This design was run with a modified .lib file in place of the original IHP SG13G2 PDK's. Gate delays, capacitances and power were changed (see the excerpt below), so these are not the results of the original IHP SG13G2. The PDK's .lef, .gds and wire RC files are unchanged.

## config.mk

```make
export PLATFORM = ihp-sg13g2
export DESIGN_NAME = vedic_mul_seq_ctrl
export DESIGN_NICKNAME = d
export VERILOG_FILES = /design/src/rtl/vedic_mul_seq_ctrl_pkg.sv /design/src/rtl/vedic_8x8.sv /design/src/rtl/vedic_mul_seq_ctrl.sv
export SDC_FILE = /design/constraint.sdc
export NUM_CORES = 1
export LEC_CHECK = 0
export BUFFER_PORTS_ARGS = -buffer_cell sg13g2_buf_4
export CAP_MARGIN = 25
export CORE_AREA = 25 25 259 262
export CTS_BUF_LIST = sg13g2_buf_16
export DETAILED_ROUTE_END_ITERATION = 7
export DIE_AREA = 0 0 284 287
export HOLD_SLACK_MARGIN = 0.05
export LIB_FILES = /design/modified/sg13g2_stdcell_typ_1p20V_25C.lib
export PLACE_DENSITY = 0.79
export REMOVE_ABC_BUFFERS = 1
export SETUP_SLACK_MARGIN = 0.3
export SKIP_CTS_REPAIR_TIMING = 1
export SLEW_MARGIN = 10
export SYNTH_ARGS = -nofsm -noshare
export SYNTH_HDL_FRONTEND = slang
export SYNTH_SLANG_ARGS = --single-unit
```

## constraint.sdc

```tcl
create_clock -name clk -period 6.3 [get_ports clk]
set_input_delay 0.315 -clock clk [delete_from_list [all_inputs] [get_ports clk]]
set_output_delay 0.315 -clock clk [all_outputs]
set_load 0.005 [all_outputs]
```

## src/rtl/vedic_mul_seq_ctrl_pkg.sv

```systemverilog
// Shared types and helpers for the byte-serial Vedic multiply controller.
// State encodings, default operand width, and the combinational Vedic building blocks.
package vedic_mul_seq_ctrl_pkg;

  localparam int ZILLA_MUL_BYTES = 4;

  typedef enum logic [1:0] {
    S_IDLE = 2'd0,
    S_MUL  = 2'd1,
    S_NEG  = 2'd2,
    S_DONE = 2'd3
  } state_e;

  // Byte counters need at least one bit, even when the operand is a single byte.
  function automatic int byte_idx_w(input int n);
    return (n <= 1) ? 1 : $clog2(n);
  endfunction

  // Urdhva-Tiryagbhyam 2x2: vertical and crosswise terms with one explicit carry.
  function automatic logic [3:0] vedic_2x2(input logic [1:0] a, input logic [1:0] b);
    logic c;
    c = a[1] & b[0] & a[0] & b[1];
    return {a[1] & b[1] & c, (a[1] & b[1]) ^ c, (a[1] & b[0]) ^ (a[0] & b[1]), a[0] & b[0]};
  endfunction

  function automatic logic [7:0] vedic_4x4(input logic [3:0] a, input logic [3:0] b);
    logic [3:0] ll, hl, lh, hh;
    ll = vedic_2x2(a[1:0], b[1:0]);
    hl = vedic_2x2(a[3:2], b[1:0]);
    lh = vedic_2x2(a[1:0], b[3:2]);
    hh = vedic_2x2(a[3:2], b[3:2]);
    return {hh, ll} + {2'b00, hl, 2'b00} + {2'b00, lh, 2'b00};
  endfunction

endpackage

```

## src/rtl/vedic_8x8.sv

```systemverilog
// Purely combinational 8x8 unsigned Vedic multiplier, built from four 4x4 Vedic blocks.
module vedic_8x8
  import vedic_mul_seq_ctrl_pkg::*;
(
  input  logic [7:0]  a,
  input  logic [7:0]  b,
  output logic [15:0] p
);

  logic [7:0] ll, hl, lh, hh;

  assign ll = vedic_4x4(a[3:0], b[3:0]);
  assign hl = vedic_4x4(a[7:4], b[3:0]);
  assign lh = vedic_4x4(a[3:0], b[7:4]);
  assign hh = vedic_4x4(a[7:4], b[7:4]);

  assign p = {hh, ll} + {4'b0000, hl, 4'b0000} + {4'b0000, lh, 4'b0000};

endmodule

```

## src/rtl/vedic_mul_seq_ctrl.sv

```systemverilog
// Byte-serial wide multiplier: one 8x8 Vedic partial product accumulated per cycle.
// Optional signed operands are enabled by defining ZILLA_MUL_SIGNED_EN.
module vedic_mul_seq_ctrl
  import vedic_mul_seq_ctrl_pkg::*;
#(
  parameter  int N_BYTES = ZILLA_MUL_BYTES,
  localparam int W       = 8 * N_BYTES
) (
  input  logic           clk,
  input  logic           rst,
  input  logic           in_valid,
  output logic           in_ready,
  input  logic [W-1:0]   a_in,
  input  logic [W-1:0]   b_in,
`ifdef ZILLA_MUL_SIGNED_EN
  input  logic           a_signed,
  input  logic           b_signed,
`endif
  output logic           out_valid,
  input  logic           out_ready,
  output logic [2*W-1:0] result,
  output logic           busy
);

  localparam int              IW       = byte_idx_w(N_BYTES);
  localparam logic [IW-1:0]   LAST_IDX = IW'(N_BYTES - 1);

  state_e           state_q, state_d;
  logic [W-1:0]     a_q, a_d, b_q, b_d;
  logic [2*W-1:0]   acc_q, acc_d;
  logic [IW-1:0]    i_q, i_d, j_q, j_d;
  logic             neg_q, neg_d;
  logic             in_ready_q, in_ready_d;
  logic             out_valid_q, out_valid_d;
  logic             busy_q, busy_d;

  logic             a_neg, b_neg;
  logic [W-1:0]     a_mag, b_mag;
  logic [15:0]      pp;
  logic [2*W-1:0]   pp_ext, pp_shifted;
  logic [IW+3:0]    shamt;

`ifdef ZILLA_MUL_SIGNED_EN
  assign a_neg = a_signed & a_in[W-1];
  assign b_neg = b_signed & b_in[W-1];
`else
  assign a_neg = 1'b0;
  assign b_neg = 1'b0;
`endif

  // The most-negative value negates to itself, which read unsigned is exactly 2^(W-1).
  assign a_mag = a_neg ? (~a_in + 1'b1) : a_in;
  assign b_mag = b_neg ? (~b_in + 1'b1) : b_in;

  vedic_8x8 u_vedic_8x8 (
    .a (a_q[8*i_q +: 8]),
    .b (b_q[8*j_q +: 8]),
    .p (pp)
  );

  // Byte pair (i,j) carries weight 2^(8*(i+j)).
  assign shamt      = {(IW+1)'(i_q) + (IW+1)'(j_q), 3'b000};
  assign pp_ext     = (2*W)'(pp);
  assign pp_shifted = pp_ext << shamt;

  always_comb begin
    // NOTE: every signal assigned here gets a default first, so no path can infer a latch.
    state_d = state_q;
    a_d     = a_q;
    b_d     = b_q;
    acc_d   = acc_q;
    i_d     = i_q;
    j_d     = j_q;
    neg_d   = neg_q;

    case (state_q)
      S_IDLE: begin
        if (in_valid && in_ready_q) begin
          a_d     = a_mag;
          b_d     = b_mag;
          neg_d   = a_neg ^ b_neg;
          acc_d   = '0;
          i_d     = '0;
          j_d     = '0;
          state_d = S_MUL;
        end
      end
      S_MUL: begin
        acc_d = acc_q + pp_shifted;
        if (j_q == LAST_IDX) begin
          j_d = '0;
          if (i_q == LAST_IDX) begin
`ifdef ZILLA_MUL_SIGNED_EN
            state_d = neg_q ? S_NEG : S_DONE;
`else
            state_d = S_DONE;
`endif
          end else begin
            i_d = i_q + 1'b1;
          end
        end else begin
          j_d = j_q + 1'b1;
        end
      end
      S_NEG: begin
        acc_d   = ~acc_q + 1'b1;
        state_d = S_DONE;
      end
      S_DONE: begin
        if (out_ready) state_d = S_IDLE;
      end
      default: state_d = S_IDLE;
    endcase

    // Handshake outputs are registered, derived from the state being entered.
    in_ready_d  = (state_d == S_IDLE);
    out_valid_d = (state_d == S_DONE);
    busy_d      = (state_d != S_IDLE);
  end

  always_ff @(posedge clk) begin
    // NOTE: non-blocking assignments so every flop samples pre-edge values regardless of order.
    if (rst) begin
      state_q     <= S_IDLE;
      a_q         <= '0;
      b_q         <= '0;
      acc_q       <= '0;
      i_q         <= '0;
      j_q         <= '0;
      neg_q       <= 1'b0;
      in_ready_q  <= 1'b1;
      out_valid_q <= 1'b0;
      busy_q      <= 1'b0;
    end else begin
      state_q     <= state_d;
      a_q         <= a_d;
      b_q         <= b_d;
      acc_q       <= acc_d;
      i_q         <= i_d;
      j_q         <= j_d;
      neg_q       <= neg_d;
      in_ready_q  <= in_ready_d;
      out_valid_q <= out_valid_d;
      busy_q      <= busy_d;
    end
  end

  assign in_ready  = in_ready_q;
  assign out_valid = out_valid_q;
  assign busy      = busy_q;
  assign result    = acc_q;

endmodule
```

## ihp-sg13g2_excerpts/config.mk

```make
# Some lines of ihp-sg13g2/config.mk
# The design's config.mk overrides what is set with ?=.
export DONT_USE_CELLS += \
sg13g2_lgcp_1 \
sg13g2_sighold \
sg13g2_slgcp_1 \
sg13g2_dfrbp_2
export IO_PLACER_V ?= Metal2
export IO_PLACER_H ?= Metal3
export MIN_ROUTING_LAYER    ?= Metal2
export MAX_ROUTING_LAYER    ?= Metal5
```

## ihp-sg13g2_excerpts/tech.lef

```lef
# Some lines of ihp-sg13g2/lef/sg13g2_tech.lef
LAYER Metal1
  TYPE ROUTING ;
  DIRECTION HORIZONTAL ;
  PITCH 0.42 ;
  WIDTH 0.16 ;
END Metal1
LAYER Metal2
  TYPE ROUTING ;
  DIRECTION VERTICAL ;
  PITCH 0.48 ;
  WIDTH 0.20 ;
END Metal2
LAYER Metal3
  TYPE ROUTING ;
  DIRECTION HORIZONTAL ;
  PITCH 0.42 ;
  WIDTH 0.20 ;
END Metal3
LAYER Metal4
  TYPE ROUTING ;
  DIRECTION VERTICAL ;
  PITCH 0.48 ;
  WIDTH 0.20 ;
END Metal4
LAYER Metal5
  TYPE ROUTING ;
  DIRECTION HORIZONTAL ;
  PITCH 0.42 ;
  WIDTH 0.20 ;
END Metal5
# Some lines of ihp-sg13g2/lef/sg13g2_stdcell.lef
SITE CoreSite
  CLASS CORE ;
  SIZE 0.48 BY 3.78 ;
END CoreSite
```

## ihp-sg13g2_excerpts/setRC.tcl

```tcl
# Some lines of ihp-sg13g2/setRC.tcl
# kohm/um and pF/um, for estimates until the routed wires are extracted.
set_layer_rc -layer Metal2 -resistance 2.53519E-03 -capacitance 1.69121E-04
set_layer_rc -layer Metal3 -resistance 1.54329E-03 -capacitance 1.82832E-04
set_layer_rc -layer Metal4 -resistance 6.31424E-04 -capacitance 1.66454E-04
set_layer_rc -layer Metal5 -resistance 6.84051E-04 -capacitance 8.57431E-05
set_wire_rc -signal -resistance 2.07259E-03 -capacitance 1.73072E-04
set_wire_rc -clock -resistance 2.48603E-03 -capacitance 1.44812E-04
```

## ihp-sg13g2_excerpts/modified/cells.lib

```liberty
/* modified .lib (not the original values) */
/* An excerpt, not the whole library; the values are the modified ones that the flow read. Cells:
   for some kinds of gate, the type with the most instances after synthesis of run 1. Some cells of
   the worst setup path after synthesis of run 1 are included. Some of that path's arcs have their
   delay table, with only the index points near the path's slews and loads. Where several tables fit
   an arc's edges, the slowest sets its delay; tables that set no delay on this path are left out.
   The other tables are samples, cut to their first index points. Other cells, attributes and tables
   are omitted. */
/* /design/modified/sg13g2_stdcell_typ_1p20V_25C.lib (modified) */
library (sg13g2_stdcell_typ_1p20V_25C) {
  delay_model : table_lookup;
  capacitive_load_unit (1,pf);
  leakage_power_unit : "1pW";
  time_unit : "1ns";
  voltage_unit : "1V";
  input_threshold_pct_fall : 50;
  input_threshold_pct_rise : 50;
  nom_voltage : 1.2;
  output_threshold_pct_fall : 50;
  output_threshold_pct_rise : 50;
  slew_lower_threshold_pct_fall : 20;
  slew_lower_threshold_pct_rise : 20;
  slew_upper_threshold_pct_fall : 80;
  slew_upper_threshold_pct_rise : 80;
  power_lut_template (POWER_7x7ds1) {
    variable_1 : input_transition_time;
    variable_2 : total_output_net_capacitance;
  }
  lu_table_template (TIMING_DELAY_7x7ds1) {
    variable_1 : input_net_transition;
    variable_2 : total_output_net_capacitance;
  }
  power_lut_template (passive_POWER_7x1ds1) {
    variable_1 : input_transition_time;
  }
  cell (sg13g2_a21oi_1) {
    area : 9.072;
    cell_leakage_power : 285.048;
    pin (Y) {
      direction : "output";
      function : "!((A1*A2)+B1)";
    }
    pin (A1) {
      direction : "input";
      capacitance : 0.00265225;
      rise_capacitance : 0.00262761;
      fall_capacitance : 0.00267689;
    }
    pin (A2) {
      direction : "input";
      capacitance : 0.00268355;
      rise_capacitance : 0.00272432;
      fall_capacitance : 0.00264278;
    }
    pin (B1) {
      direction : "input";
      capacitance : 0.0025329;
      rise_capacitance : 0.00259494;
      fall_capacitance : 0.00247086;
    }
  }
  cell (sg13g2_a221oi_1) {
    area : 14.5152;
    pin (Y) {
      direction : "output";
      function : "!((A1*A2)+(B1*B2)+C1)";
      timing () {
        related_pin : "C1";
        timing_sense : negative_unate;
        timing_type : combinational;
        when : "(!A1 * !A2 * B1 * !B2)";
        cell_rise (TIMING_DELAY_7x7ds1) {
          index_1 ("0.0186, 0.0966");
          index_2 ("0.001, 0.0234");
          values ( \
            "0.0529268, 0.19826", \
            "0.0776331, 0.226357" \
          );
        }
      }
    }
    pin (A1) {
      direction : "input";
      capacitance : 0.00261056;
      rise_capacitance : 0.0025883;
      fall_capacitance : 0.00263283;
    }
    pin (A2) {
      direction : "input";
      capacitance : 0.00264217;
      rise_capacitance : 0.00268467;
      fall_capacitance : 0.00259969;
    }
    pin (B1) {
      direction : "input";
      capacitance : 0.00257359;
      rise_capacitance : 0.00256626;
      fall_capacitance : 0.00258091;
    }
    pin (B2) {
      direction : "input";
      capacitance : 0.00265812;
      rise_capacitance : 0.00271502;
      fall_capacitance : 0.00260123;
    }
    pin (C1) {
      direction : "input";
      capacitance : 0.00251319;
      rise_capacitance : 0.00258137;
      fall_capacitance : 0.00244502;
    }
  }
  cell (sg13g2_and2_1) {
    area : 9.072;
    cell_leakage_power : 232.561;
    pin (X) {
      direction : "output";
      function : "(A*B)";
      timing () {
        related_pin : "B";
        timing_sense : positive_unate;
        timing_type : combinational;
        cell_rise (TIMING_DELAY_7x7ds1) {
          index_1 ("0.0186, 0.0966");
          index_2 ("0.001, 0.0234");
          values ( \
            "0.0800768, 0.157869", \
            "0.115014, 0.193698" \
          );
        }
      }
    }
    pin (A) {
      direction : "input";
      capacitance : 0.00221203;
      rise_capacitance : 0.0022136;
      fall_capacitance : 0.00221044;
    }
    pin (B) {
      direction : "input";
      capacitance : 0.00220642;
      rise_capacitance : 0.00225286;
      fall_capacitance : 0.00215998;
    }
  }
  cell (sg13g2_buf_1) {
    area : 7.2576;
    cell_leakage_power : 165.475;
    pin (X) {
      direction : "output";
      function : "A";
    }
    pin (A) {
      direction : "input";
      capacitance : 0.00156174;
      rise_capacitance : 0.00158198;
      fall_capacitance : 0.00154149;
    }
  }
  cell (sg13g2_buf_2) {
    area : 9.072;
    pin (X) {
      direction : "output";
      function : "A";
      timing () {
        related_pin : "A";
        timing_sense : positive_unate;
        timing_type : combinational;
        cell_rise (TIMING_DELAY_7x7ds1) {
          index_1 ("0.0186, 0.0966");
          index_2 ("0.001, 0.0468, 0.078");
          values ( \
            "0.0527042, 0.11863, 0.159769", \
            "0.0878979, 0.15484, 0.195934" \
          );
        }
      }
    }
    pin (A) {
      direction : "input";
      capacitance : 0.00180729;
      rise_capacitance : 0.00183747;
      fall_capacitance : 0.00177711;
    }
  }
  cell (sg13g2_dfrbpq_1) {
    area : 48.9888;
    cell_leakage_power : 1271.18;
    pin (Q) {
      direction : "output";
      function : "IQ";
      timing () {
        related_pin : "CLK";
        timing_sense : non_unate;
        timing_type : rising_edge;
        cell_rise (TIMING_DELAY_7x7ds1) {
          index_1 ("0.0186, 0.0966, 0.174");
          index_2 ("0.001, 0.0234");
          values ( \
            "0.228216, 0.323472", \
            "0.283069, 0.379165", \
            "0.320546, 0.416465" \
          );
        }
      }
    }
    pin (CLK) {
      direction : "input";
      capacitance : 0.00252041;
      rise_capacitance : 0.00270211;
      fall_capacitance : 0.00230842;
      internal_power () {
        rise_power (passive_POWER_7x1ds1) {
          index_1 ("0.0186, 0.0966, 0.174");
          values ( \
            "0.00740136, 0.00714254, 0.00716022" \
          );
        }
      }
    }
    pin (D) {
      direction : "input";
      capacitance : 0.00129185;
      rise_capacitance : 0.00128267;
      fall_capacitance : 0.00130105;
    }
    pin (RESET_B) {
      direction : "input";
      capacitance : 0.00462886;
      rise_capacitance : 0.0046379;
      fall_capacitance : 0.00462133;
    }
    ff (IQ,IQN) {
      clear : "RESET_B'";
      clocked_on : "CLK";
      next_state : "D";
    }
  }
  cell (sg13g2_inv_1) {
    area : 5.4432;
    cell_leakage_power : 78.124;
    pin (Y) {
      direction : "output";
      function : "!(A)";
      timing () {
        related_pin : "A";
        timing_sense : negative_unate;
        timing_type : combinational;
        cell_rise (TIMING_DELAY_7x7ds1) {
          index_1 ("0.0186, 0.0966, 0.174");
          index_2 ("0.001, 0.0234, 0.039");
          values ( \
            "0.0236494, 0.0976314, 0.147358", \
            "0.0458084, 0.146486, 0.198193", \
            "0.0568782, 0.185185, 0.242923" \
          );
        }
      }
    }
    pin (A) {
      direction : "input";
      capacitance : 0.00189252;
      rise_capacitance : 0.00192667;
      fall_capacitance : 0.00185837;
    }
  }
  cell (sg13g2_mux2_1) {
    area : 18.144;
    cell_leakage_power : 561.653;
    pin (X) {
      direction : "output";
      function : "(!S*A0)+(S*A1)";
    }
    pin (A0) {
      direction : "input";
      capacitance : 0.00264152;
      rise_capacitance : 0.00268186;
      fall_capacitance : 0.00260118;
    }
    pin (A1) {
      direction : "input";
      capacitance : 0.00274038;
      rise_capacitance : 0.00278056;
      fall_capacitance : 0.0027002;
    }
    pin (S) {
      direction : "input";
      capacitance : 0.00479779;
      rise_capacitance : 0.00484176;
      fall_capacitance : 0.00475383;
    }
  }
  cell (sg13g2_mux4_1) {
    area : 38.1024;
    pin (X) {
      direction : "output";
      function : "(A0*(!S0*!S1))+(A1*(S0*!S1))+(A2*(!S0*S1))+(A3*(S0*S1))";
      timing () {
        related_pin : "S0";
        timing_sense : negative_unate;
        timing_type : combinational;
        when : "(A2 * !A3 * S1)";
        cell_fall (TIMING_DELAY_7x7ds1) {
          index_1 ("0.0186, 0.0966, 0.174");
          index_2 ("0.001, 0.0234, 0.039");
          values ( \
            "0.179248, 0.253717, 0.290725", \
            "0.215674, 0.290013, 0.32712", \
            "0.23891, 0.313168, 0.349872" \
          );
        }
      }
    }
    pin (A0) {
      direction : "input";
      capacitance : 0.00264328;
      rise_capacitance : 0.00268459;
      fall_capacitance : 0.00260197;
    }
    pin (A1) {
      direction : "input";
      capacitance : 0.00262175;
      rise_capacitance : 0.00266052;
      fall_capacitance : 0.00258299;
    }
    pin (A2) {
      direction : "input";
      capacitance : 0.002642;
      rise_capacitance : 0.00268166;
      fall_capacitance : 0.00260233;
    }
    pin (A3) {
      direction : "input";
      capacitance : 0.00270067;
      rise_capacitance : 0.00273922;
      fall_capacitance : 0.00266211;
    }
    pin (S0) {
      direction : "input";
      capacitance : 0.00783634;
      rise_capacitance : 0.00933913;
      fall_capacitance : 0.00633355;
    }
    pin (S1) {
      direction : "input";
      capacitance : 0.00476715;
      rise_capacitance : 0.00481964;
      fall_capacitance : 0.00471466;
    }
  }
  cell (sg13g2_nand2_1) {
    area : 7.2576;
    cell_leakage_power : 176.303;
    pin (Y) {
      direction : "output";
      function : "!(A*B)";
      timing () {
        related_pin : "B";
        timing_sense : negative_unate;
        timing_type : combinational;
        cell_rise (TIMING_DELAY_7x7ds1) {
          index_1 ("0.0186, 0.0966");
          index_2 ("0.001, 0.0234");
          values ( \
            "0.0309805, 0.105577", \
            "0.0611168, 0.156163" \
          );
        }
      }
      internal_power () {
        related_pin : "B";
        rise_power (POWER_7x7ds1) {
          index_1 ("0.0186, 0.0966");
          index_2 ("0.001, 0.0234");
          values ( \
            "0.00182224, 0.00196007", \
            "0.00167973, 0.0018329" \
          );
        }
      }
    }
    pin (A) {
      direction : "input";
      capacitance : 0.00210673;
      rise_capacitance : 0.00213718;
      fall_capacitance : 0.00207628;
    }
    pin (B) {
      direction : "input";
      capacitance : 0.00217403;
      rise_capacitance : 0.0022601;
      fall_capacitance : 0.00208795;
    }
  }
  cell (sg13g2_nor2_1) {
    area : 7.2576;
    cell_leakage_power : 106.142;
    pin (Y) {
      direction : "output";
      function : "!(A+B)";
    }
    pin (A) {
      direction : "input";
      capacitance : 0.00212848;
      rise_capacitance : 0.00210853;
      fall_capacitance : 0.00214843;
    }
    pin (B) {
      direction : "input";
      capacitance : 0.00204334;
      rise_capacitance : 0.00209494;
      fall_capacitance : 0.00199174;
    }
  }
  cell (sg13g2_nor4_2) {
    area : 21.7728;
    pin (Y) {
      direction : "output";
      function : "!(A+B+C+D)";
      timing () {
        related_pin : "A";
        timing_sense : negative_unate;
        timing_type : combinational;
        cell_rise (TIMING_DELAY_7x7ds1) {
          index_1 ("0.0186, 0.0966");
          index_2 ("0.001, 0.0468, 0.078");
          values ( \
            "0.151237, 0.525115, 0.775872", \
            "0.185858, 0.560483, 0.81214" \
          );
        }
      }
    }
    pin (A) {
      direction : "input";
      capacitance : 0.00403122;
      rise_capacitance : 0.00398464;
      fall_capacitance : 0.00407778;
    }
    pin (B) {
      direction : "input";
      capacitance : 0.00400201;
      rise_capacitance : 0.00398987;
      fall_capacitance : 0.00401415;
    }
    pin (C) {
      direction : "input";
      capacitance : 0.00397044;
      rise_capacitance : 0.0039901;
      fall_capacitance : 0.00395078;
    }
    pin (D) {
      direction : "input";
      capacitance : 0.00387378;
      rise_capacitance : 0.00400308;
      fall_capacitance : 0.00374448;
    }
  }
  cell (sg13g2_o21ai_1) {
    area : 9.072;
    cell_leakage_power : 241.882;
    pin (Y) {
      direction : "output";
      function : "!((A1+A2)*B1)";
      timing () {
        related_pin : "A1";
        timing_sense : negative_unate;
        timing_type : combinational;
        cell_rise (TIMING_DELAY_7x7ds1) {
          index_1 ("0.0186, 0.0966");
          index_2 ("0.001, 0.0234, 0.039");
          values ( \
            "0.0815466, 0.272825, 0.4038", \
            "0.116325, 0.312359, 0.44368" \
          );
        }
      }
      internal_power () {
        related_pin : "B1";
        rise_power (POWER_7x7ds1) {
          index_1 ("0.0186, 0.0966, 0.174");
          index_2 ("0.001, 0.0234");
          values ( \
            "0.00112199, 0.00146223", \
            "0.00102038, 0.00130586", \
            "0.00111862, 0.00121003" \
          );
        }
      }
    }
    pin (A1) {
      direction : "input";
      capacitance : 0.00259609;
      rise_capacitance : 0.00266742;
      fall_capacitance : 0.00252477;
    }
    pin (A2) {
      direction : "input";
      capacitance : 0.00257226;
      rise_capacitance : 0.00271621;
      fall_capacitance : 0.00242832;
    }
    pin (B1) {
      direction : "input";
      capacitance : 0.00247142;
      rise_capacitance : 0.00254071;
      fall_capacitance : 0.00240212;
    }
  }
  cell (sg13g2_or2_1) {
    area : 9.072;
    cell_leakage_power : 286.089;
    pin (X) {
      direction : "output";
      function : "(A+B)";
    }
    pin (A) {
      direction : "input";
      capacitance : 0.00244406;
      rise_capacitance : 0.00243471;
      fall_capacitance : 0.00245341;
    }
    pin (B) {
      direction : "input";
      capacitance : 0.00227415;
      rise_capacitance : 0.00232547;
      fall_capacitance : 0.00222282;
    }
  }
  cell (sg13g2_or3_1) {
    area : 12.7008;
    pin (X) {
      direction : "output";
      function : "(A+B+C)";
      timing () {
        related_pin : "A";
        timing_sense : positive_unate;
        timing_type : combinational;
        cell_fall (TIMING_DELAY_7x7ds1) {
          index_1 ("0.0186, 0.0966");
          index_2 ("0.001, 0.0234, 0.039");
          values ( \
            "0.15025, 0.234937, 0.277734", \
            "0.180769, 0.265631, 0.308831" \
          );
        }
      }
    }
    pin (A) {
      direction : "input";
      capacitance : 0.00256829;
      rise_capacitance : 0.00257876;
      fall_capacitance : 0.00255782;
    }
    pin (B) {
      direction : "input";
      capacitance : 0.00250235;
      rise_capacitance : 0.00253874;
      fall_capacitance : 0.00246597;
    }
    pin (C) {
      direction : "input";
      capacitance : 0.00237905;
      rise_capacitance : 0.0024744;
      fall_capacitance : 0.00228371;
    }
  }
  cell (sg13g2_tiehi) {
    area : 7.2576;
    cell_leakage_power : 90.5831;
    pin (L_HI) {
      direction : "output";
      function : "1";
    }
  }
  cell (sg13g2_xnor2_1) {
    area : 14.5152;
    cell_leakage_power : 303.837;
    pin (Y) {
      direction : "output";
      function : "!(A^B)";
      timing () {
        related_pin : "B";
        timing_sense : positive_unate;
        timing_type : combinational;
        when : "A";
        cell_fall (TIMING_DELAY_7x7ds1) {
          index_1 ("0.0186, 0.0966, 0.174");
          index_2 ("0.001, 0.0234, 0.039");
          values ( \
            "0.0640265, 0.145239, 0.201863", \
            "0.0925226, 0.175883, 0.232702", \
            "0.111026, 0.195416, 0.252215" \
          );
        }
      }
    }
    pin (A) {
      direction : "input";
      capacitance : 0.00393525;
      rise_capacitance : 0.00395849;
      fall_capacitance : 0.00391202;
    }
    pin (B) {
      direction : "input";
      capacitance : 0.00356182;
      rise_capacitance : 0.00357673;
      fall_capacitance : 0.00354691;
    }
  }
}
```

(results with the modified .lib)
### Word level (Yosys, flattened, before mapping)

Index checks and enable logic that the tools add are counted.

| storage, ports and cells | value |
|---|---|
| register bits after elaboration | 137 |
| latch bits | 0 |
| memory bits (writable) | 0 |
| bits in read-only memories | 0 |
| word-level logic and storage cells | 204 |
| memories | 0 |

| operators by class | value |
|---|---|
| add/sub/neg operators | 15 |
| multiply operators | 0 |
| divide/modulo/power cells | 0 |
| $lt $le $gt $ge | 0 |
| equal/unequal tests | 9 |
| shift operators | 3 |
| muxes and demuxes | 13 |
| bitwise logic cells | 145 |
| reductions and logical operators | 10 |

Operators by type and width:

| cell | number |
|---|---|
| case mux 64 bit (3 select lines) | 1 |
| AND 1 bit | 112 |
| adder 64 x 1 -> 64 bit (second input constant) | 1 |
| adder 64 bit | 1 |
| adder 8 x 6 -> 8 bit | 8 |
| 2-to-1 mux 64 bit | 1 |
| inverter 64 bit | 1 |
| indexed part select 32 x 6 -> 8 bit | 2 |
| left shift 16 x 6 -> 64 bit | 1 |
| adder 16 x 12 -> 16 bit | 2 |
| bitwise XOR 1 bit | 32 |
| 2-to-1 mux 2 bit | 8 |
| equality test 2 bit (second input constant) | 5 |
| case mux 2 bit (2 select lines) | 2 |
| case mux 2 bit (4 select lines) | 1 |
| inequality test 2 bit (second input constant) | 3 |
| AND reduction 2 bit | 3 |
| adder 2 x 1 -> 2 bit (second input constant) | 2 |
| zero test 2 bit | 2 |
| AND reduction 4 bit | 1 |
| nonzero test 2 bit | 2 |
| adder 2 x 2 -> 3 bit | 1 |
| nonzero test 3 bit | 1 |
| equality test 2 x 1 -> 1 bit (second input constant) | 1 |
| logical AND 1 bit | 1 |

### Depth between registers and ports, before layout

Gate-level depths: netlist of run 1.

| depth | value |
|---|---|
| depth after elaboration | 12 |
| gate-level depth with buffers | 64 |
| mapped depth without buffers | 48 |

### Cells and area by module

Synthesis of run 1 repeated with hierarchy kept, for this count alone.

| unflattened totals | value |
|---|---|
| cells, all modules | 2,750 |
| area total of the unflattened synthesis | 32,503.5 sq um |

By module, submodules not included:

| module | times used | cells each | area each (sq um) |
|---|---|---|---|
| vedic_mul_seq_ctrl | 1 | 2,109 | 25,731.1 |
| vedic_8x8 | 1 | 641 | 6,772.4 |

### Worst setup path after synthesis of run 1

Ideal clock, no wire load.

| timing path | value |
|---|---|
| kind | reg-to-reg |
| start | register i_q[0] |
| end | register acc_q[62] (netlist: result[62]) |
| arrival | 6.319 ns |
| setup slack | -0.209 ns |
| cell stages (with the launch flop) | 60 |
| path buffers | 11 |
| clock period less this slack | 6.509 ns |
| cell sequence | dfrbpq_1 > buf_16 > mux4_1 > buf_8 > nand2_1 > buf_8 > nor2_1 > buf_4 > nor4_2 > or4_1 > buf_4 > a21oi_1 > nor2_1 > mux2_1 > nor4_2 > and2_1 > buf_2 > mux2_1 > [... 24 more ...] > o21ai_1 > o21ai_1 > nand3b_1 > nand2b_2 > a21oi_2 > o21ai_1 > and2_1 > buf_2 > or2_2 > a21oi_1 > or3_1 > a221oi_1 > nor3_2 > o21ai_1 > a21o_1 > a22oi_1 > xnor2_1 > o21ai_1 |

| on the way | value |
|---|---|
| word-level cells in the longest chain between the ends | 12 |

RTL lines:

| item | RTL line | RTL |
|---|---|---|
| from (decl) | vedic_mul_seq_ctrl.sv:31 | `logic [IW-1:0] i_q, i_d, j_q, j_d;` |
| from (signal assigned) | vedic_mul_seq_ctrl.sv:139 | `i_q <= i_d;` |
| indexed part select 32 x 6 -> 8 bit | vedic_mul_seq_ctrl.sv:56 | `.a (a_q[8*i_q +: 8]),` |
| AND 1 bit | vedic_mul_seq_ctrl_pkg.sv:22, vedic_mul_seq_ctrl_pkg.sv:23 |  |
| AND 1 bit (2 in a row) | vedic_mul_seq_ctrl_pkg.sv:22 | `c = a[1] & b[0] & a[0] & b[1];` |
| bitwise XOR 1 bit or AND 1 bit (tied branches) | vedic_mul_seq_ctrl_pkg.sv:23 | `return {a[1] & b[1] & c, (a[1] & b[1]) ^ c, (a[1] & b[0]) ^ (a[0] & b[1]), a[0] & b[0]};` |
| adder 8 x 6 -> 8 bit (2 in a row) | vedic_mul_seq_ctrl_pkg.sv:32 | `return {hh, ll} + {2'b00, hl, 2'b00} + {2'b00, lh, 2'b00};` |
| adder 16 x 12 -> 16 bit (2 in a row) | vedic_8x8.sv:17 | `assign p = {hh, ll} + {4'b0000, hl, 4'b0000} + {4'b0000, lh, 4'b0000};` |
| left shift 16 x 6 -> 64 bit * | vedic_mul_seq_ctrl.sv:64 | `assign pp_shifted = pp_ext << shamt;` |
| adder 64 bit * | vedic_mul_seq_ctrl.sv:89 | `acc_d = acc_q + pp_shifted;` |
| case mux 64 bit (3 select lines) * | vedic_mul_seq_ctrl.sv:76 | `case (state_q)` |
| to (signal assigned) | vedic_mul_seq_ctrl.sv:127 | `acc_q <= '0;` |
| to (signal assigned) | vedic_mul_seq_ctrl.sv:138 | `acc_q <= acc_d;` |
| to (decl) | vedic_mul_seq_ctrl.sv:30 | `logic [2*W-1:0] acc_q, acc_d;` |

Every way passes the cells marked *; elsewhere a longest branch is shown, timed or not.
A chain may end at the register's enable or synchronous reset.

### Worst setup path in the final report of run 1

| timing path | value |
|---|---|
| start | register i_q[0] |
| end | register acc_q[63] (netlist: result[63]) |

Same word-level chain as after synthesis.

### The excerpt's cells in the synthesized netlist of run 1

Instances and area:

| cell | number | total area (sq um) |
|---|---|---|
| nand2_1 | 373 | 2,707.1 |
| o21ai_1 | 229 | 2,077.5 |
| nor2_1 | 224 | 1,625.7 |
| a21oi_1 | 221 | 2,004.9 |
| buf_1 | 180 | 1,306.4 |
| xnor2_1 | 137 | 1,988.6 |
| dfrbpq_1 | 135 | 6,613.5 |
| buf_2 | 108 | 979.8 |
| inv_1 | 77 | 419.1 |
| and2_1 | 64 | 580.6 |
| a221oi_1 | 57 | 827.4 |
| or2_1 | 37 | 335.7 |
| mux2_1 | 24 | 435.5 |
| mux4_1 | 17 | 647.7 |
| or3_1 | 10 | 127.0 |
| nor4_2 | 5 | 108.9 |
| tiehi | 1 | 7.3 |
| other types (27) | 696 | 8,507.7 |
| all cells | 2,595 | 31,300.2 |

### Slew, load and delay along the worst setup path after synthesis of run 1

Ideal clock, no wire load.

| launch | value |
|---|---|
| kind | reg-to-reg |
| launch clock arrival | 0.0000 ns |

Arc by arc:

| cell | pins | edge in and out | input slew (ns) | fanout | load capacitance (pF) | arc delay (ns) | output arrival (ns) |
|---|---|---|---|---|---|---|---|
| dfrbpq_1 | CLK to Q | rise to rise | 0.0000 | 1 | 0.0120 | 0.2616 | 0.2616 |
| buf_16 | A to X | rise to rise | 0.0865 | 8 | 0.0714 | 0.0967 | 0.3583 |
| mux4_1 | S0 to X | rise to fall | 0.0323 | 1 | 0.0058 | 0.2016 | 0.5600 |
| buf_8 | A to X | fall to fall | 0.0434 | 8 | 0.0205 | 0.0768 | 0.6368 |
| nand2_1 | B to Y | fall to rise | 0.0227 | 1 | 0.0060 | 0.0495 | 0.6863 |
| buf_8 | A to X | rise to rise | 0.0448 | 8 | 0.0195 | 0.0713 | 0.7576 |
| nor2_1 | B to Y | rise to fall | 0.0230 | 1 | 0.0024 | 0.0361 | 0.7937 |
| buf_4 | A to X | fall to fall | 0.0273 | 6 | 0.0171 | 0.0732 | 0.8669 |
| nor4_2 | A to Y | fall to rise | 0.0267 | 2 | 0.0066 | 0.2002 | 1.0671 |
| or4_1 | A to X | rise to rise | 0.1621 | 1 | 0.0027 | 0.1594 | 1.2265 |
| buf_4 | A to X | rise to rise | 0.0329 | 6 | 0.0170 | 0.0861 | 1.3126 |
| a21oi_1 | A1 to Y | rise to fall | 0.0327 | 2 | 0.0047 | 0.0528 | 1.3654 |
| [... 36 more ...] | - | - | - | - | - | - | - |
| and2_1 | B to X | rise to rise | 0.0749 | 1 | 0.0018 | 0.1082 | 5.3227 |
| buf_2 | A to X | rise to rise | 0.0263 | 3 | 0.0090 | 0.0677 | 5.3904 |
| or2_2 | B to X | rise to rise | 0.0289 | 3 | 0.0071 | 0.0875 | 5.4779 |
| a21oi_1 | A2 to Y | rise to fall | 0.0337 | 1 | 0.0026 | 0.0487 | 5.5266 |
| or3_1 | A to X | fall to fall | 0.0349 | 2 | 0.0064 | 0.1769 | 5.7035 |
| a221oi_1 | C1 to Y | fall to rise | 0.0501 | 1 | 0.0040 | 0.0825 | 5.7859 |
| nor3_2 | A to Y | rise to fall | 0.1044 | 4 | 0.0100 | 0.0992 | 5.8851 |
| o21ai_1 | A2 to Y | fall to rise | 0.0640 | 1 | 0.0025 | 0.1055 | 5.9906 |
| a21o_1 | A2 to X | rise to rise | 0.0833 | 1 | 0.0028 | 0.1025 | 6.0932 |
| a22oi_1 | A2 to Y | rise to fall | 0.0247 | 1 | 0.0036 | 0.0536 | 6.1467 |
| xnor2_1 | B to Y | fall to fall | 0.0474 | 1 | 0.0025 | 0.0801 | 6.2269 |
| o21ai_1 | A1 to Y | fall to rise | 0.0362 | 1 | 0.0013 | 0.0918 | 6.3187 |

| end of the path | value |
|---|---|
| arrival | 6.3187 ns |
| data required time | 6.1092 ns |
| setup slack | -0.2095 ns |

(results with the modified .lib)
==> impl_metrics.tcl, run 1 <==
set metrics [dict create \
    worstRegToRegCells 59 \
    yosysWarnings 1 \
    grt_start_max_net_pins 17 \
    syn-mean-instance-area_um2 12.06 \
    syn_inst 2595 \
    layoutNonFillerInstCount 3492 \
    hp-start "rst" \
    p_total_mw 3.055 \
    hold_path_class "input port to flop" \
    pre_cts_slack_ps -1092 \
    regArea_um2 6621 \
    num-fill-cells 2473 \
    fin_skew_ps 16.28 \
    worstSetupPathType "flop to flop" \
    viasPerCell 6.547 \
    synth_cell_types 44 \
    cp_slowest_cell "mux4_1" \
    cp_max_fo 7 \
    cts_made_buffers 49 \
    clk_latency_ps 250 \
    placedCellCount 3315 \
    route.vias.total 22860 \
    cts_buffer_depth 3 \
    grt_overflow 0 \
    power.leakage_nw 2033 \
    yosysTopAreaCellShare 0.2113 \
    h-tree-depth 5 \
    cts_root_buffer "buf_16" \
    antenna_found_initial 0 \
    slew_headroom 0.7237 \
    drtAntennaViolNets 0 \
    setup_viol 14 \
    ys.flop_type "dfrbpq_1" \
    cpMostUsedCell "o21ai_1" \
    drv_fanout 1 \
    antenna_cells 0 \
    nets 3555 \
    yosysMostFrequentCell "nand2_1" \
    grt_pass1_wl_um 133000 \
    syn2layout_area_growth_pct 28.31 \
    path_clk_slew_ps 20 \
    fin_crit_sh 1.206 \
    dp_hpwl_um 67780 \
    gp_congestion 0.5442 \
    cp-start-kind "flop" \
    cp_top_family "compound AO/OA/AOI/OAI gates" \
    finalMaxSlewViolations 0 \
    drt_drc_violations_left 0 \
    status "finished with violations" \
    r2r-start "i_q[0]" \
    grt_pass1_vias 20140 \
    violations "max-fanout violations, negative setup slack" \
    core_area_um2 54670 \
    seq_area_frac_synth 0.2113 \
    cts_sinks 135 \
    hold_ws_ps 222.5 \
    first_iter_violations 2195 \
    yosys-top-cells-area "dfrbpq_1, nand2_1, o21ai_1" \
    die_x_um 284 \
    cp-end-kind "flop" \
    port_buffers 134 \
    worstPathArrival_ps 7660 \
    max_cap_viol_count 0 \
    firstDrtPassIters 5 \
    final_util 0.7347 \
    grt.total_usage 0.1349 \
    start_util 0.5726 \
    cp_num_buf_inv 11 \
    min_period_ps 7596 \
    postLayoutCellArea_um2 40170 \
    timing.setup.tns_ps -10240 \
    placementRows 62 \
    regToRegSetupSlack_ps -1300 \
    dpl_cell_area_um2 36430 \
    cellPowerDensity_nw_per_um2 76.05 \
    wl_um 93410 \
    r2r_end "result[63]" \
    hold_viol 0 \
    cts_tree "built" \
    ios 135 \
    cp_slowest_stage_delay_ps 290 \
    ys_ff_latch 135 \
    rsz0062_at_grt "yes" \
    multi_input_area_um2 20630 \
    yosysTopAreaCell "dfrbpq_1" \
    drive_above_1_share 0.1263 \
    die_area_um2 81510 \
    peakVddDrop_v 0.002383 \
    hold_path_end "b_q[1]" \
    max_freq_mhz 131.7 \
    wl_per_cell_um 26.75 \
    tap_cells 0 \
    worst_slew_pin_slew_ps 692.7 \
    cp_data_required_time_ps 6360 \
    synthesis.area_um2 31300 \
    die_y_um 287 \
    ys_top_cells_by_count "nand2_1, o21ai_1, nor2_1, a21oi_1, buf_1" \
    worst_slack_ps -1296 \
    hold_depth 2 \
]
## worst max path at each step
stage / depth (start not counted) / slack [ps] / start / end
2_1_floorplan: 48 / -1190 / i_q[0] / result[62]
3_3_place_gp: 58 / -850 / i_q[0] / result[63]
3_5_place_dp: 59 / -1090 / i_q[0] / result[63]
4_1_cts: 58 / -1220 / j_q[0] / result[63]
5_1_grt: 60 / -1730 / i_q[0] / result[63]
6_report: 59 / -1300 / i_q[0] / result[63]
## cells in the final DEF (no fill, tap or decap), drive strengths merged, types with 64 or more instances in the layout
cell / count
o21ai: 229
tiehi: 135
nor2: 243
buf: 1134
nor3: 77
nand2: 393
a22oi: 96
and2: 64
dfrbpq: 135
inv: 87
xnor2: 137
a21oi: 230
a21o: 72
## kinds of logic after synthesis
logic type / count (synthesis) / share of synthesized area
AO/OA/AOI/OAI: 684 / 0.2236
XOR/XNOR: 186 / 0.08626
buffers and inverters: 458 / 0.1396
flip-flops: 135 / 0.2113
multiplexers: 43 / 0.03588
other: 1 / 0.0002319
AND/OR/NAND/NOR: 1088 / 0.3031
## per-layer routing
layer	wire length [um]	up-vias	track usage
Metal5	441	-	0.001639
Metal3	36990	1977	0.1962
Metal2	42400	10270	0.3413
Metal4	13570	57	0.01808
Metal1	-	10560	-
## report_power, final
part	total [mW]	switching, mW	internal [mW]
clock network	1.71	0.379	1.33
logic	0.525	0.296	0.229
registers	0.817	0.0127	0.804
## sequential cells by signal, summed over array words and instances, names as in the netlist
| name | count |
|---|---|
| result | 64 |
| a_q | 32 |
| b_q | 32 |
| i_q | 2 |
| j_q | 2 |
| busy | 1 |
| in_ready | 1 |
| state_q | 1 |
## area by class of cell
type | count | area share
multi-input cells | 2001 | 0.5135
tie cells | 135 | 0.02439
clock inverters | 7 | 0.0009486
inverters | 80 | 0.01107
clock buffers | 49 | 0.05533
flip-flops and latches | 135 | 0.1648
repair buffers | 1085 | 0.2299
No activity file was read; power rests on OpenSTA's default activity.
==> inputs of run 2 (changes only) <==
Settings changed: CTS_BUF_LIST sg13g2_buf_16 to sg13g2_buf_2.
(results with the modified .lib)
==> run 2 against run 1 <==
The run still ends with max-fanout violations, negative setup slack unresolved. Sequential share of layout area is 0.42 points higher. Sequential power is 1% lower. Power is 41% lower. Global-route usage is 0.62 points lower. Register-to-register slack better by 120 ps. Cell count is 1.2% higher. Critical path type unchanged. Critical path depth is 4 higher. Highest routed layer unchanged. First-iteration DRC count is 1.0% higher. Clock power is 74% lower. Critical endpoint unchanged.
==> impl_metrics.tcl, run 2 (synthesis gave the netlist of run 1 again) <==
set metrics [dict create \
    status "finished with violations" \
    violations "max-fanout violations, negative setup slack" \
    hp-start "b_in[25]" \
    ios 135 \
    hold_path_class "input port to flop" \
    cts_made_buffers 49 \
    critPathCapture "result[63]" \
    port_buffers 134 \
    final_util 0.7164 \
    worstSetupPathType "flop to flop" \
    cts_root_buffer "buf_2" \
    viasPerCell 6.404 \
    regArea_um2 6621 \
    h-tree-depth 5 \
    clk_latency_ps 420 \
    fin_skew_ps 43.80 \
    dp_hpwl_um 67780 \
    wl_um 91150 \
    finalMaxSlewViolations 0 \
    core_area_um2 54670 \
    drive_above_1_share 0.1242 \
    cts_buffer_depth 3 \
    antenna_found_initial 1 \
    peakVddDrop_v 0.002319 \
    route.vias.total 22630 \
    first_iter_violations 2218 \
    drt_drc_violations_left 0 \
    path_clk_slew_ps 60 \
    cts_tree "built" \
    nets 3597 \
    regToRegSetupSlack_ps -1180 \
    fin_crit_sh 1.187 \
    die_y_um 287 \
    cp-end-kind "flop" \
    start_util 0.5726 \
    multi_input_area_um2 20630 \
    r2r-start "i_q[0]" \
    grt_start_max_net_pins 17 \
    cp_data_required_time_ps 6510 \
    cpMostUsedCell "o21ai_1" \
    mostFrequentLayoutCells "buf_1, nand2_1, o21ai_1, a21oi_1, nor2_1" \
    hold_viol 0 \
    power.leakage_nw 2051 \
    grt_pass1_wl_um 127700 \
    cellPowerDensity_nw_per_um2 45.74 \
    final_common_cell "buf_1" \
    die_x_um 284 \
    worstPathArrival_ps 7690 \
    slew_headroom 0.6886 \
    tap_cells 0 \
    placementRows 62 \
    drv_fanout 1 \
    timing.setup.tns_ps -9484 \
    max_freq_mhz 133.7 \
    worst_slack_ps -1177 \
    grt_pass1_vias 19900 \
    firstDrtPassIters 7 \
    grt.total_usage 0.1287 \
    rsz0062_at_grt "yes" \
    cts_sinks 135 \
    largest_register_ffs 64 \
    cp_max_fo 7 \
    cp_slowest_cell "dfrbpq_2" \
    num-fill-cells 2617 \
    worst_slew_pin_slew_ps 780.9 \
    syn2layout_area_growth_pct 25.11 \
    drtAntennaViolNets 0 \
    die_area_um2 81510 \
    wl_per_cell_um 25.79 \
    worstRegToRegCells 63 \
    startpoint "i_q[0]" \
    min_period_ps 7477 \
    setup_viol 13 \
    antenna_cells 0 \
    gp_congestion 0.5442 \
    cp_slowest_stage_delay_ps 300 \
    cp-start-kind "flop" \
    max_cap_viol_count 0 \
    r2r_end "result[63]" \
    grt_overflow 0 \
]
==> run 2: changes by cell type in the layout (fill, tap and decap cells not counted), moves of 2 or more <==
cell,previous run,this run
buf_1,837,830
buf_4,146,143
a21oi_1,212,214
buf_2,94,143
buf_16,49,0
buf_8,8,11
a21oi_2,18,16
dlygate4sd3_1,0,49
==> run 2: critical path: cells and delay by family (launching register included) <==
| kind | cells | cell delay (ps) |
|---|---|---|
| compound gates | 30 | 3180 |
| xor+xnor | 1 | 120 |
| flops | 1 | 300 |
| buf+inv | 15 | 1410 |
| simple gates | 15 | 1920 |
| mux | 2 | 370 |
==> run 2: power breakdown <==
group          switching, mW  internal (mW)  total, mW
clock network          0.256          0.184      0.442
registers             0.0121          0.795      0.807
logic                  0.292          0.249      0.542
==> run 2: worst min path at each step <==
stage,slack (ps),cells after the start,endpoint
5_1_grt,30,3,b_q[16]
3_3_place_gp,390,2,result[55]
3_5_place_dp,410,2,result[55]
4_1_cts,40,2,b_q[1]
2_1_floorplan,360,2,a_q[10]
6_report,100,3,b_q[25]
==> run 2: layer usage <==
layer   up-vias  track usage  share of wire  wire, um
Metal5        -     0.001639         0.0051       461
Metal1    10640            -              -         -
Metal4       37      0.01209           0.13     12180
Metal3     1747       0.1943           0.40     36090
Metal2    10210       0.3216           0.47     42410
==> run 2: stage by stage <==
step | cells | cell area [um^2] | hold WS, ps | setup slack (ps) | total power [mW]
2_1_floorplan | 2351 | 28350 | 356.9 | -1185 | 1.052
3_3_place_gp | 3315 | 36430 | 394.9 | -846.4 | 1.270
3_5_place_dp | 3315 | 36430 | 414.7 | -1092 | 1.289
4_1_cts | 3371 | 36910 | 35.99 | -1156 | 1.708
5_1_grt | 3534 | 39170 | 34.71 | -1709 | 1.879
6_report | 3534 | 39170 | 97.38 | -1177 | 1.792
==> run 2: area by class of cell <==
type                       instances  area share
clock buffer                      49     0.01135
multi-input combinational       2001      0.5266
inverter                          80     0.01135
timing repair buffer            1127      0.2556
clock inverter                     7   0.0009729
sequential                       135      0.1690
tie                              135     0.02502
